`config.mk`:
```
export PLATFORM = asap7
export DESIGN_NAME = seq_onehot_decoder
export DESIGN_NICKNAME = d
export VERILOG_FILES = /design/src/rtl/seq_onehot_decoder_pkg.sv /design/src/rtl/seq_onehot_decoder_onehot_decode.sv /design/src/rtl/seq_onehot_decoder.sv
export SDC_FILE = /design/constraint.sdc
export NUM_CORES = 1
export LEC_CHECK = 0
export BUFFER_PORTS_ARGS = -buffer_cell BUFx3_ASAP7_75t_R
export CAP_MARGIN = 15
export CORE_MARGIN = 1.5
export CORE_UTILIZATION = 34
export CORNER = BC
export CTS_CLUSTER_SIZE = 28
export DETAILED_ROUTE_END_ITERATION = 8
export HOLD_SLACK_MARGIN = 5.0
export PLACE_DENSITY = 0.61
export SYNTH_ARGS = -nofsm -noshare
export SYNTH_HDL_FRONTEND = slang
export SYNTH_HIERARCHICAL = 1
export SYNTH_MINIMUM_KEEP_SIZE = 0
export SYNTH_SLANG_ARGS = --single-unit
```
`constraint.sdc`:
```
# times in ps, capacitances in fF
create_clock -name clock -period 387 [get_ports clock]
set_input_delay 38.7 -clock clock [delete_from_list [all_inputs] [get_ports clock]]
set_output_delay 38.7 -clock clock [all_outputs]
set_load 3 [all_outputs]
```
`src/rtl/seq_onehot_decoder_pkg.sv`:
```
// Shared encodings for the sequenced one-hot decoder: operating modes and
// controller states.
package seq_onehot_decoder_pkg;

    typedef enum logic [1:0] {
        MODE_LATCH = 2'b00,
        MODE_PULSE = 2'b01,
        MODE_SCAN  = 2'b10,
        MODE_RSVD  = 2'b11
    } mode_e;

    typedef enum logic [1:0] {
        ST_IDLE  = 2'b00,
        ST_HOLD  = 2'b01,
        ST_PULSE = 2'b10,
        ST_SCAN  = 2'b11
    } state_e;

endpackage

```
`src/rtl/seq_onehot_decoder_onehot_decode.sv`:
```
// Combinational SEL_W -> OUT_W one-hot decoder. An index at or beyond OUT_W
// yields all-zero and drops in_range.
module onehot_decode #(
    parameter int SEL_W = 3,
    parameter int OUT_W = 8
) (
    input  logic [SEL_W-1:0] sel,
    output logic [OUT_W-1:0] onehot,
    output logic             in_range
);

    localparam logic [SEL_W:0] LIMIT = (SEL_W + 1)'(OUT_W);

    // Decode the index; only the bit matching sel is set.
    always_comb begin
        onehot   = '0;
        in_range = ({1'b0, sel} < LIMIT);
        for (int i = 0; i < OUT_W; i++) begin
            if (sel == SEL_W'(i)) begin
                onehot[i] = 1'b1;
            end else begin
                onehot[i] = 1'b0;
            end
        end
    end

endmodule

```
`src/rtl/seq_onehot_decoder.sv`:
```
// Registered one-hot select generator with latched, single-cycle pulse and
// auto-scan modes; the scan dwells hold+1 cycles on each index.
module seq_onehot_decoder
    import seq_onehot_decoder_pkg::*;
#(
    parameter int SEL_W  = 3,
    parameter int OUT_W  = 8,
    parameter int HOLD_W = 4
) (
    input  logic              clock,
    input  logic              reset,
    input  logic              en,
    input  logic [1:0]        mode,
    input  logic              load,
    input  logic [SEL_W-1:0]  sel,
    input  logic [HOLD_W-1:0] hold,
    output logic [OUT_W-1:0]  out,
    output logic              busy,
    output logic              wrap,
    output logic              err
);

    localparam logic [SEL_W-1:0] LAST_IDX = SEL_W'(OUT_W - 1);

    state_e             state_r;
    logic [SEL_W-1:0]   index_r;
    logic [HOLD_W-1:0]  dwell_r;
    logic [OUT_W-1:0]   out_r;
    logic               busy_r;
    logic               wrap_r;
    logic               err_r;

    mode_e              mode_s;
    logic [OUT_W-1:0]   dec_s;
    logic               in_range_s;
    logic               at_last_s;

    assign mode_s    = mode_e'(mode);
    assign at_last_s = (index_r == LAST_IDX);

    onehot_decode #(
        .SEL_W (SEL_W),
        .OUT_W (OUT_W)
    ) u_decode (
        .sel      (sel),
        .onehot   (dec_s),
        .in_range (in_range_s)
    );

    // Controller: state, scan counters and all output registers.
    always_ff @(posedge clock) begin
        if (reset) begin
            state_r <= ST_IDLE;
            index_r <= '0;
            dwell_r <= '0;
            out_r   <= '0;
            busy_r  <= 1'b0;
            wrap_r  <= 1'b0;
            err_r   <= 1'b0;
        end else if (!en) begin
            state_r <= ST_IDLE;
            out_r   <= '0;
            busy_r  <= 1'b0;
            wrap_r  <= 1'b0;
            err_r   <= 1'b0;
        end else if (load) begin
            wrap_r <= 1'b0;
            if (mode_s == MODE_RSVD) begin
                state_r <= ST_IDLE;
                out_r   <= '0;
                busy_r  <= 1'b0;
                err_r   <= 1'b0;
            end else if (!in_range_s) begin
                // Never emit a partial or stale select for a bad index.
                state_r <= ST_IDLE;
                out_r   <= '0;
                busy_r  <= 1'b0;
                err_r   <= 1'b1;
            end else begin
                out_r <= dec_s;
                err_r <= 1'b0;
                case (mode_s)
                    MODE_LATCH: begin
                        state_r <= ST_HOLD;
                        busy_r  <= 1'b0;
                    end
                    MODE_PULSE: begin
                        state_r <= ST_PULSE;
                        busy_r  <= 1'b0;
                    end
                    MODE_SCAN: begin
                        state_r <= ST_SCAN;
                        index_r <= sel;
                        dwell_r <= hold;
                        busy_r  <= 1'b1;
                    end
                    default: begin
                        state_r <= ST_IDLE;
                        out_r   <= '0;
                        busy_r  <= 1'b0;
                    end
                endcase
            end
        end else begin
            wrap_r <= 1'b0;
            err_r  <= 1'b0;
            case (state_r)
                ST_IDLE: begin
                    out_r  <= '0;
                    busy_r <= 1'b0;
                end
                ST_HOLD: begin
                    out_r  <= out_r;
                    busy_r <= 1'b0;
                end
                ST_PULSE: begin
                    state_r <= ST_IDLE;
                    out_r   <= '0;
                    busy_r  <= 1'b0;
                end
                ST_SCAN: begin
                    busy_r <= 1'b1;
                    if (dwell_r != '0) begin
                        dwell_r <= dwell_r - HOLD_W'(1);
                    end else begin
                        // out_r tracks onehot(index_r), so a rotate is the next select.
                        dwell_r <= hold;
                        out_r   <= {out_r[OUT_W-2:0], out_r[OUT_W-1]};
                        if (at_last_s) begin
                            index_r <= '0;
                            wrap_r  <= 1'b1;
                        end else begin
                            index_r <= index_r + SEL_W'(1);
                            wrap_r  <= 1'b0;
                        end
                    end
                end
                default: begin
                    state_r <= ST_IDLE;
                    out_r   <= '0;
                    busy_r  <= 1'b0;
                end
            endcase
        end
    end

    assign out  = out_r;
    assign busy = busy_r;
    assign wrap = wrap_r;
    assign err  = err_r;

endmodule
```
Word-level counts from Yosys, hierarchy flattened
Cells that the tools add are included.
Operators by class
  reductions and logical operators: 14
  bitwise operators: 2
  equality and inequality tests: 19
  mux-type cells: 33
  $add $sub $neg: 2
Operator list (count)
  2-to-1 mux 8 bit: 4
  2-to-1 mux 4 bit: 5
  2-to-1 mux 3 bit: 6
  one-hot mux 8 bit (2 select lines): 1
  equality test 3 bit (second input constant): 5
  2-to-1 mux 1 bit: 12
  equality test 2 bit (second input constant): 4
  equality test 3 x 2 -> 1 bit (second input constant): 2
  2-to-1 mux 2 bit: 3
  inequality test 2 bit (second input constant): 3
  one-hot mux 2 bit (3 select lines): 1
  OR reduction 3 bit: 2
  AND reduction 5 bit: 1
  OR reduction 5 bit: 1
  equality test 2 x 1 -> 1 bit (second input constant): 2
  logical NOT 2 bit: 2
  AND reduction 4 bit: 1
  nonzero test 2 bit: 2
  nonzero test 4 bit: 1
  OR reduction 2 bit: 2
  subtractor 4 x 1 -> 4 bit (second input constant): 1
  adder 3 x 1 -> 3 bit (second input constant): 1
  equality test 3 x 1 -> 1 bit (second input constant): 1
  logical NOT 3 bit: 1
  other kinds (5): 6
Word-level totals
  bits in registers: 19
  bits of input ports: 13
  output and inout port bits: 11
  word-level logic and storage cells: 76

Logic depth before layout (Yosys ltp)
Gate-level depths: netlist (run 1).
  depth in word-level cells: 5
  depth in mapped cells: 6
  mapped depth without buffers: 4

Cells and area by module
Netlist (run 1), hierarchy kept.
Modules (own cells, without submodules)
  seq_onehot_decoder: instances 1, cells an instance 136, sequential area each 5.832 um2, area an instance 16.432 um2
  onehot_decode: instances 1, cells an instance 14, sequential area each 0.000 um2, area an instance 1.254 um2

Least setup slack after synthesis (run 1)
No wires, ideal clock.
  kind: flip-flop to flip-flop
  start: register dwell_r[0]
  end: register out_r[5] (netlist: out[5])
  data arrival time: 183.2 ps
  setup time: 15.2 ps
  path slack: 188.6 ps
  cell stages (with the launch flop): 7
  clock period less this slack: 198.4 ps
  path buffers: 2
  data required time: 371.8 ps
  cell sequence: DFFHQNx1 -> BUFx6f -> AND4x2 -> AOI211x1 -> BUFx6f -> NAND2x1 -> OA211x2
On the way
  word-level cells in the longest chain between the ends: 3
RTL lines
  from (decl): RTL line seq_onehot_decoder.sv:27  | logic [HOLD_W-1:0] dwell_r;
  from (signal assigned): RTL line seq_onehot_decoder.sv:94  | dwell_r <= hold;
  from (signal assigned): RTL line seq_onehot_decoder.sv:124  | dwell_r <= dwell_r - HOLD_W'(1);
  from (signal assigned): RTL line seq_onehot_decoder.sv:127  | dwell_r <= hold;
  nonzero test 4 bit: RTL line seq_onehot_decoder.sv:123  | if (dwell_r != '0) begin
  inequality test 3 bit (no line)
  AND reduction 2 bit (no line)
  to (signal assigned): RTL line seq_onehot_decoder.sv:80  | out_r <= dec_s;
  to (signal assigned): RTL line seq_onehot_decoder.sv:113  | out_r <= out_r;
  to (signal assigned): RTL line seq_onehot_decoder.sv:128  | out_r <= {out_r[OUT_W-2:0], out_r[OUT_W-1]};
  to (decl): RTL line seq_onehot_decoder.sv:28  | logic [OUT_W-1:0] out_r;
Every way passes these cells.
A chain may end at the register's enable or synchronous reset.

Final worst setup path (run 1)
  start: register dwell_r[0]
  end: register out_r[4] (netlist: out[4])
Same word-level chain as after synthesis.

==> results of run 1 <==
Yosys cell counts:
master    count
NOR2x1       12
OA21x2        6
INVx2         3
AND4x2        1
INVx3         1
NOR3x1        1
BUFx2         6
OA221x2       1
OA31x2        1
NAND2x1      13
BUFx6f        2
AOI211x1      1
AO32x1       15
AND4x1        2
OA211x2      10
AND3x4        1
AND3x1        6
AND2x2        6
OR2x2         2
AOI22x1       1
INVx1        22
DFFHQNx1     20
OR3x1         6
TIEHIx1       1
AND3x2        5
AO21x1        5
power by group through the flow:
stage / sequential (W) / combinational [W] / clock, W
after floorplan: 0.0000826 / 0.0000172 / 0
after global placement: 0.0000827 / 0.0000236 / 0
after detailed placement: 0.0000828 / 0.0000238 / 0
after CTS: 0.0000796 / 0.0000239 / 0.0000397
after global routing: 0.0000797 / 0.0000249 / 0.0000416
final: 0.0000796 / 0.0000240 / 0.0000388
cells by family (layout without fill, tap and decap cells):
group,after synthesis,count (layout),share of synthesized area (%)
and+or+nand+nor,55,55,29.0
other,1,1,0.247
buffers and inverters,34,53,11.0
DFF,20,20,33.0
AOI/OAI and AO/OA,40,40,26.8
registers in the layout, indices dropped and copies added, names as in the netlist:
signal	count
busy	1
dwell_r	4
err	1
index_r	3
out	8
state_r	2
wrap	1
through the flow:
| stage | util, % | area (um^2) | worst slack, ps | instances |
|---|---|---|---|---|
| after floorplan | - | 17.7 | 189 | 150 |
| after global placement | 40.6 | 20.5 | 164 | 217 |
| after detailed placement | 40.6 | 20.5 | 157 | 217 |
| after CTS | 41.2 | 20.8 | 157 | 221 |
| after global routing | 41.2 | 20.8 | 147 | 221 |
| final | 41.2 | 20.8 | 155 | 221 |
worst max-delay path: cells and delay by family (launching register included):
kind,cells,cell delay (ps)
flip-flops,1,59
AND/OR/NAND/NOR,2,65
AO/OA/AOI/OAI,2,96
layer usage:
layer / track usage, % / routed length (um)
M5: 1.24 / 13
M4: 1.75 / 27
M3: 9.05 / 181
M2: 9.41 / 142
M6: 0 / 0
M7: 0 / 0
area by class of cell:
class | count | area, um^2
flip-flops and latches | 20 | 5.83
tie cells | 1 | 0.0437
multi-input cells | 95 | 9.87
fillers | 277 | 29.6
clock inverters | 1 | 0.0729
well taps | 52 | 1.52
inverters | 26 | 1.21
repair buffers | 23 | 2.01
clock buffers | 3 | 0.219
final timing paths:
| path | endpoint | depth (start not counted) | start |
|---|---|---|---|
| worst min-delay path | dwell_r[0] | 3 | reset |
| worst max register to register | out[4] | 4 | dwell_r[0] |
| worst max-delay path | out[4] | 4 | dwell_r[0] |
| worst min register to register | index_r[2] | 2 | index_r[2] |
cell usage in the layout, fill, tap and decap left out, types with 10 or more instances in the layout:
master	instances
AO32x1	15
BUFx3	23
DFFHQNx1	20
INVx1	22
NAND2x1	13
NOR2x1	12
OA211x2	10
==> results_dict.tcl, run 1 <==
set metrics [dict create \
    status "finished, final reports clean" \
    clock-skew-final_ps 3.55 \
    critPathSlowestCell "AOI211x1" \
    max_stage_delay_ps 73 \
    grt_pass1_vias 1332 \
    syn-cell-area_um2 17.7 \
    gp_congestion 0.509 \
    power_w 0.000142 \
    path_max_fanout 16 \
    final_layout_size_suffix_gt1_share_pct 37.9 \
    clockPowerShare_pct 27.3 \
    yosysTopAreaCell "DFFHQNx1" \
    power_leakage_nw 13.1 \
    cts_setup_buffers 0 \
    cts_hold_buf 0 \
    cp_cell_sequence "AND4x2 > AOI211x1 > NAND2x1 > OA211x2" \
    syn_to_final_growth_pct 17.5 \
    ys_types 26 \
    wl_per_cell_um 1.66 \
    fmax_mhz 4320 \
    swShare_pct 28.6 \
    switching_power_w 0.0000408 \
    r2r_slack_ps 155 \
    htreeDepth 1 \
    period_minus_slack_ps 232 \
    vias 1426 \
    yosysSeqAreaShare_pct 33.0 \
    tightest_slew_ps 145 \
    p_seq_share_pct 55.9 \
    hpwl_um 284 \
    finalHoldViolations 0 \
    design.core.area_um2 50.4 \
    combPwrFrac_pct 16.8 \
    overflow 0 \
    clk_latency_ps 36 \
    critPathArrivalTime_ps 258 \
    grt_setup_unrepaired "no" \
    clkTransAtPathRegs_ps 29 \
    io_buffers 23 \
    die_w_um 10.2 \
    syn_area_per_cell_um2 0.118 \
    ios 24 \
    setup_viol 0 \
    fin_setup_tns_ps 0 \
    first_pass_iters 2 \
    required_ps 414 \
    finalWirelength_um 366 \
    vdd_drop_max_mv 1.45 \
    worst_setup_path_end_kind "register" \
    cts_tree "done" \
    drt-vias-per-instance 6.45 \
    max_slew_margin_pct 54.5 \
    rows 26 \
    cp-start-kind "register" \
    cts_sinks 20 \
    ys_seq_elements 20 \
    power_density_nw_per_um2 6850 \
    grt_start_max_net_pins 22 \
    cts_root_buffer "BUFx2" \
    antenna_left 0 \
    die_h_um 10.2 \
    initial_core_util_pct 35.1 \
    ctsResizeCount 0 \
    drc 0 \
    hp-class "in2reg" \
    drv_slew 0 \
    synth_top_area_share_pct 33.0 \
    dieArea_um2 104 \
    antennaDiodeCount 0 \
    drtIter0Drc 33 \
    synth_nets 163 \
    criticalPathCategory "reg2reg" \
    grt_pass1_wl_um 595 \
    cts_buffers 3 \
    synthTopCellsByArea "DFFHQNx1, AO32x1, OA211x2" \
    track_usage_pct 4.43 \
    drv_cap 0 \
    syn_inst 150 \
    p_int_w 0.000102 \
    period_share_pct 59.8 \
    cts_buffer_depth 2 \
    yosysWarnings 33 \
    final_nets 183 \
    whs_ps 23.5 \
]
(Power assumes the default switching activity.)
==> run 2: changes to the inputs <==
==> constraint.sdc (replaced) <==
# times in ps, capacitances in fF
create_clock -name clock -period 230 [get_ports clock]
set_input_delay 23 -clock clock [delete_from_list [all_inputs] [get_ports clock]]
set_output_delay 23 -clock clock [all_outputs]
set_load 3 [all_outputs]
==> run 2 against run 1 <==
Compared with the run above:
- clock skew down 0.76 ps
- routed wire length down 4.9%
- register-to-register slack worse by 120 ps
- clock power grew 85%
- final cell count rose by 0.90%
- worst setup slack worse by 120 ps
- critical path type unchanged
- global-route usage fell by 0.31 points
- sequential power is 68% higher
==> results_dict.tcl, run 2 (synthesized netlist as in run 1, its figures left out) <==
set metrics [dict create \
    layout_common_cells "BUFx3, INVx1, DFFHQNx1" \
    io_buffers 23 \
    fmax_mhz 5260 \
    drtIter0Drc 51 \
    required_ps 258 \
    ctsResizeCount 0 \
    final_nets 185 \
    drv_slew 0 \
    layout.cells.non_filler 223 \
    whs_ps 8.08 \
    power_density_nw_per_um2 11700 \
    period_share_pct 82.7 \
    cts_tree "done" \
    grt_pass1_vias 1237 \
    finalHoldViolations 0 \
    tightest_slew_ps 48.9 \
    track_usage_pct 4.12 \
    path_max_fanout 16 \
    dp.cells 219 \
    first_pass_iters 2 \
    r2r_slack_ps 40 \
    worst_setup_path_end_kind "register" \
    vdd_drop_max_mv 2.71 \
    status "finished, final reports clean" \
    hp-class "in2reg" \
    largest_reg_flops 8 \
    clk_latency_ps 35 \
    vias 1415 \
    cp-start-kind "register" \
    cts_buffer_depth 2 \
    combPwrFrac_pct 16.3 \
    clock-skew-final_ps 2.79 \
    grt_start_max_net_pins 22 \
    hpwl_um 266 \
    initial_core_util_pct 35.1 \
    clockPowerShare_pct 29.2 \
    layout_commonest_cell "BUFx3" \
    die_h_um 10.2 \
    cts_root_buffer "BUFx2" \
    dieArea_um2 104 \
    switching_power_w 0.0000670 \
    cts_sinks 20 \
    power_w 0.000246 \
    p_int_w 0.000179 \
    fin_setup_tns_ps 0 \
    cts_hold_buf 0 \
    grt_pass1_wl_um 550 \
    cts_setup_buffers 0 \
    overflow 0 \
    syn_to_final_growth_pct 18.7 \
    grt_setup_unrepaired "no" \
    setup_viol 0 \
    p_seq_share_pct 54.5 \
    swShare_pct 27.3 \
    clkTransAtPathRegs_ps 26 \
    finalWirelength_um 348 \
    rows 26 \
    period_minus_slack_ps 190 \
    antenna_left 0 \
    final_layout_size_suffix_gt1_share_pct 38.6 \
    die_w_um 10.2 \
    max_slew_margin_pct 84.7 \
    antennaDiodeCount 0 \
    htreeDepth 1 \
    criticalPathCategory "reg2reg" \
    gp_congestion 0.500 \
    wl_per_cell_um 1.56 \
    design.core.area_um2 50.4 \
    power_leakage_nw 13.4 \
    ios 24 \
    cts_buffers 3 \
    drc 0 \
    drt-vias-per-instance 6.35 \
    critPathArrivalTime_ps 218 \
    drv_cap 0 \
]
==> run 2: cell types whose count changed in the layout (fill, tap and decap cells not counted), sizes merged <==
cell and change:
BUF +3, INV -1
==> run 2: metal layers <==
layer  global-route usage (%)  wire length (um)  share of wire, %
M7                          0                 0                 0
M6                          0                 0                 0
M5                       1.86                18               5.2
M3                       7.82               166                48
M4                       1.51                28               8.0
M2                       8.92               134                39
==> run 2: power groups by stage <==
| stage | Combinational, W | Sequential (W) | Clock, W |
|---|---|---|---|
| after global routing | 0.0000417 | 0.000134 | 0.0000759 |
| final | 0.0000402 | 0.000134 | 0.0000718 |
| after global placement | 0.0000395 | 0.000139 | 0 |
| after detailed placement | 0.0000399 | 0.000139 | 0 |
| after floorplan | 0.0000289 | 0.000139 | 0 |
| after CTS | 0.0000400 | 0.000134 | 0.0000724 |
==> run 2: cell type report <==
type | count | area [um^2]
Inverter | 26 | 1.21
Sequential cell | 20 | 5.83
Tap cell | 52 | 1.52
Multi-Input combinational cell | 95 | 9.87
Fill cell | 270 | 29.4
Timing Repair Buffer | 25 | 2.19
Clock buffer | 4 | 0.335
Tie cell | 1 | 0.0437
==> run 2: per-stage QoR <==
| stage | cell area [um^2] | worst slack [ps] | utilization, % |
|---|---|---|---|
| 3_5_place_dp | 20.7 | 40.7 | 41.0 |
| 6_report | 21.0 | 39.8 | 41.6 |
| 5_1_grt | 21.0 | 33.1 | 41.6 |
| 4_1_cts | 21.0 | 41.5 | 41.6 |
| 2_1_floorplan | 17.7 | 31.6 | - |
| 3_3_place_gp | 20.7 | 42.6 | 41.0 |
==> run 2: final timing paths <==
path | start | endpoint | cells past startpoint
worst max register to register | dwell_r[0] | out[5] | 5
worst max-delay path | dwell_r[0] | out[5] | 5
worst min-delay path | reset | dwell_r[2] | 3
worst min register to register | state_r[1] | wrap | 2
==> run 2: critical path, stage by stage, from the launching register on <==
cell and delay, ps:
DFFHQNx1 59, AND4x2 42, AOI211x1 18, BUFx3 27, NAND2x1 11, OA211x2 20
==> run 3: changes to the inputs <==
==> constraint.sdc (replaced) <==
# times in ps, capacitances in fF
create_clock -name clock -period 190 [get_ports clock]
set_input_delay 19 -clock clock [delete_from_list [all_inputs] [get_ports clock]]
set_output_delay 19 -clock clock [all_outputs]
set_load 3 [all_outputs]
==> run 3 against run 2 <==
Compared with the run above:
- die area unchanged
- routed wire length up 6.6%
- global-route usage up 0.35 points
- final cell count up 3.1%
- worst setup slack worse by 19 ps
- design area up 2.6%
- largest cell class unchanged
==> results_dict.tcl, run 3 (synthesized netlist as in run 1, its figures left out) <==
set metrics [dict create \
    status "finished, final reports clean" \
    fin_setup_tns_ps 0 \
    period_share_pct 89.0 \
    cts_buffer_depth 2 \
    critPathArrivalTime_ps 197 \
    dieArea_um2 104 \
    critPathSlowestCell "DFFHQNx1" \
    final_nets 192 \
    drt-vias-per-instance 6.15 \
    criticalPathCategory "reg2reg" \
    wl_m3_um 177 \
    cts_root_buffer "BUFx2" \
    hpwl_um 284 \
    power_density_nw_per_um2 13600 \
    largest_reg_flops 8 \
    clk_latency_ps 35 \
    cts_buffers 3 \
    grt_setup_unrepaired "no" \
    cp-start-kind "register" \
    cts_tree "done" \
    antenna_left 0 \
    max_stage_delay_ps 47 \
    gp_congestion 0.503 \
    clkTransAtPathRegs_ps 27 \
    vias 1415 \
    worstHoldEndpoint "dwell_r[1]" \
    period_minus_slack_ps 169 \
    syn_to_final_growth_pct 21.8 \
    fin_area_um2 21.5 \
    initial_core_util_pct 35.1 \
    path_buf_inv 1 \
    clock-skew-final_ps 2.38 \
    required_ps 218 \
    die_h_um 10.2 \
    wl_per_cell_um 1.61 \
    ios 24 \
    timing.rr.start "dwell_r[2]" \
    finalWirelength_um 371 \
    layout_commonest_cell "BUFx3" \
    drv_cap 0 \
    rr_endpoint "out[3]" \
    rows 26 \
    grt_pass1_wl_um 601 \
    overflow 0 \
    hp-class "in2reg" \
    hp-start "hold[1]" \
    tightest_slew_ps 46.4 \
    cts_sinks 20 \
    power_leakage_nw 14.0 \
    drv_slew 0 \
    io_buffers 23 \
    setup_viol 0 \
    die_w_um 10.2 \
    layout_common_cells "BUFx3, INVx1, DFFHQNx1" \
    max_slew_margin_pct 85.5 \
    cp_cell_sequence "AND4x2 > AOI211x1 > BUFx3 > NAND2x1 > OA211x2" \
    power_w 0.000293 \
    m2_length_um 146 \
    design.core.area_um2 50.4 \
    grt_start_max_net_pins 17 \
    finalHoldViolations 0 \
    r2r_slack_ps 21 \
    first_pass_iters 2 \
    drtIter0Drc 49 \
    cts_setup_buffers 0 \
    final_layout_size_suffix_gt1_share_pct 41.0 \
    placed_area_um2 21.2 \
    track_usage_pct 4.47 \
    path_max_fanout 16 \
    drc 0 \
    wl_m4_um 32 \
    critPathTopFamily "simple AND/OR/NAND/NOR gates" \
    rr_worst_depth 5 \
    htreeDepth 1 \
    fmax_mhz 5910 \
    grt_pass1_vias 1341 \
    antennaDiodeCount 0 \
    holdPathStages 3 \
    worst_setup_path_end_kind "register" \
    vdd_drop_max_mv 3.40 \
]
==> run 3: changes by cell type in the layout (fill, tap and decap cells not counted), sizes merged <==
cell and change:
INV +1, BUF +6
==> run 3: area by class of cell <==
type	instances	area, um^2
tie	1	0.0437
clock buffer	3	0.219
inverter	26	1.21
clock inverter	1	0.0729
fill	262	28.9
tap	52	1.52
sequential	20	5.83
multi-input combinational	95	9.87
timing repair buffer	32	2.78
==> run 3: per-stage QoR <==
step	hold WS (ps)	util (%)	setup WS (ps)	cells
finish	12.2	42.7	20.9	230
global route	11.3	42.7	17.7	230
CTS	11.1	42.7	24.1	230
detailed placement	43.7	42.0	21.6	225
global placement	43.5	42.0	24.7	225
floorplan	35.7	-	-6.24	150
==> run 3: worst register-to-register path, stage delays in order, from the launching register on <==
cell and delay [ps]:
DFFHQNx1 47, AND4x2 37, AOI211x1 16, BUFx3 27, NAND2x1 14, OA211x2 21
==> run 3: worst max path at each step <==
stage / startpoint / to / slack, ps / cells past startpoint
6_report: dwell_r[2] / out[3] / 21 / 5
5_1_grt: dwell_r[2] / out[3] / 18 / 5
4_1_cts: dwell_r[2] / out[3] / 24 / 5
3_5_place_dp: dwell_r[2] / index_r[0] / 22 / 4
3_3_place_gp: dwell_r[2] / index_r[0] / 25 / 4
2_1_floorplan: dwell_r[0] / out[5] / -6 / 6
==> run 3: timing repair <==
item,4_1_cts,5_1_grt
resized for setup,0,0
endpoints found under the hold margin,5,0
hold buffers,1,0
endpoints found under the setup margin,0,0
==> run 3: layer usage <==
metal / share of wire, % / up-vias / GRT usage [%]
M1: - / 579 / -
M4: 8.6 / 19 / 1.51
M5: 3.8 / 0 / 1.57
M7: 0 / - / 0
M2: 39 / 736 / 9.79
M6: 0 / 0 / 0
M3: 48 / 81 / 8.83
==> run 3: where the power goes <==
part | total, W | leakage [nW] | internal, W | switching, W
sequential | 0.000162 | 3.30 | 0.000160 | 0.00000141
clock | 0.0000790 | 0.179 | 0.0000246 | 0.0000544
combinational | 0.0000523 | 10.5 | 0.0000244 | 0.0000279
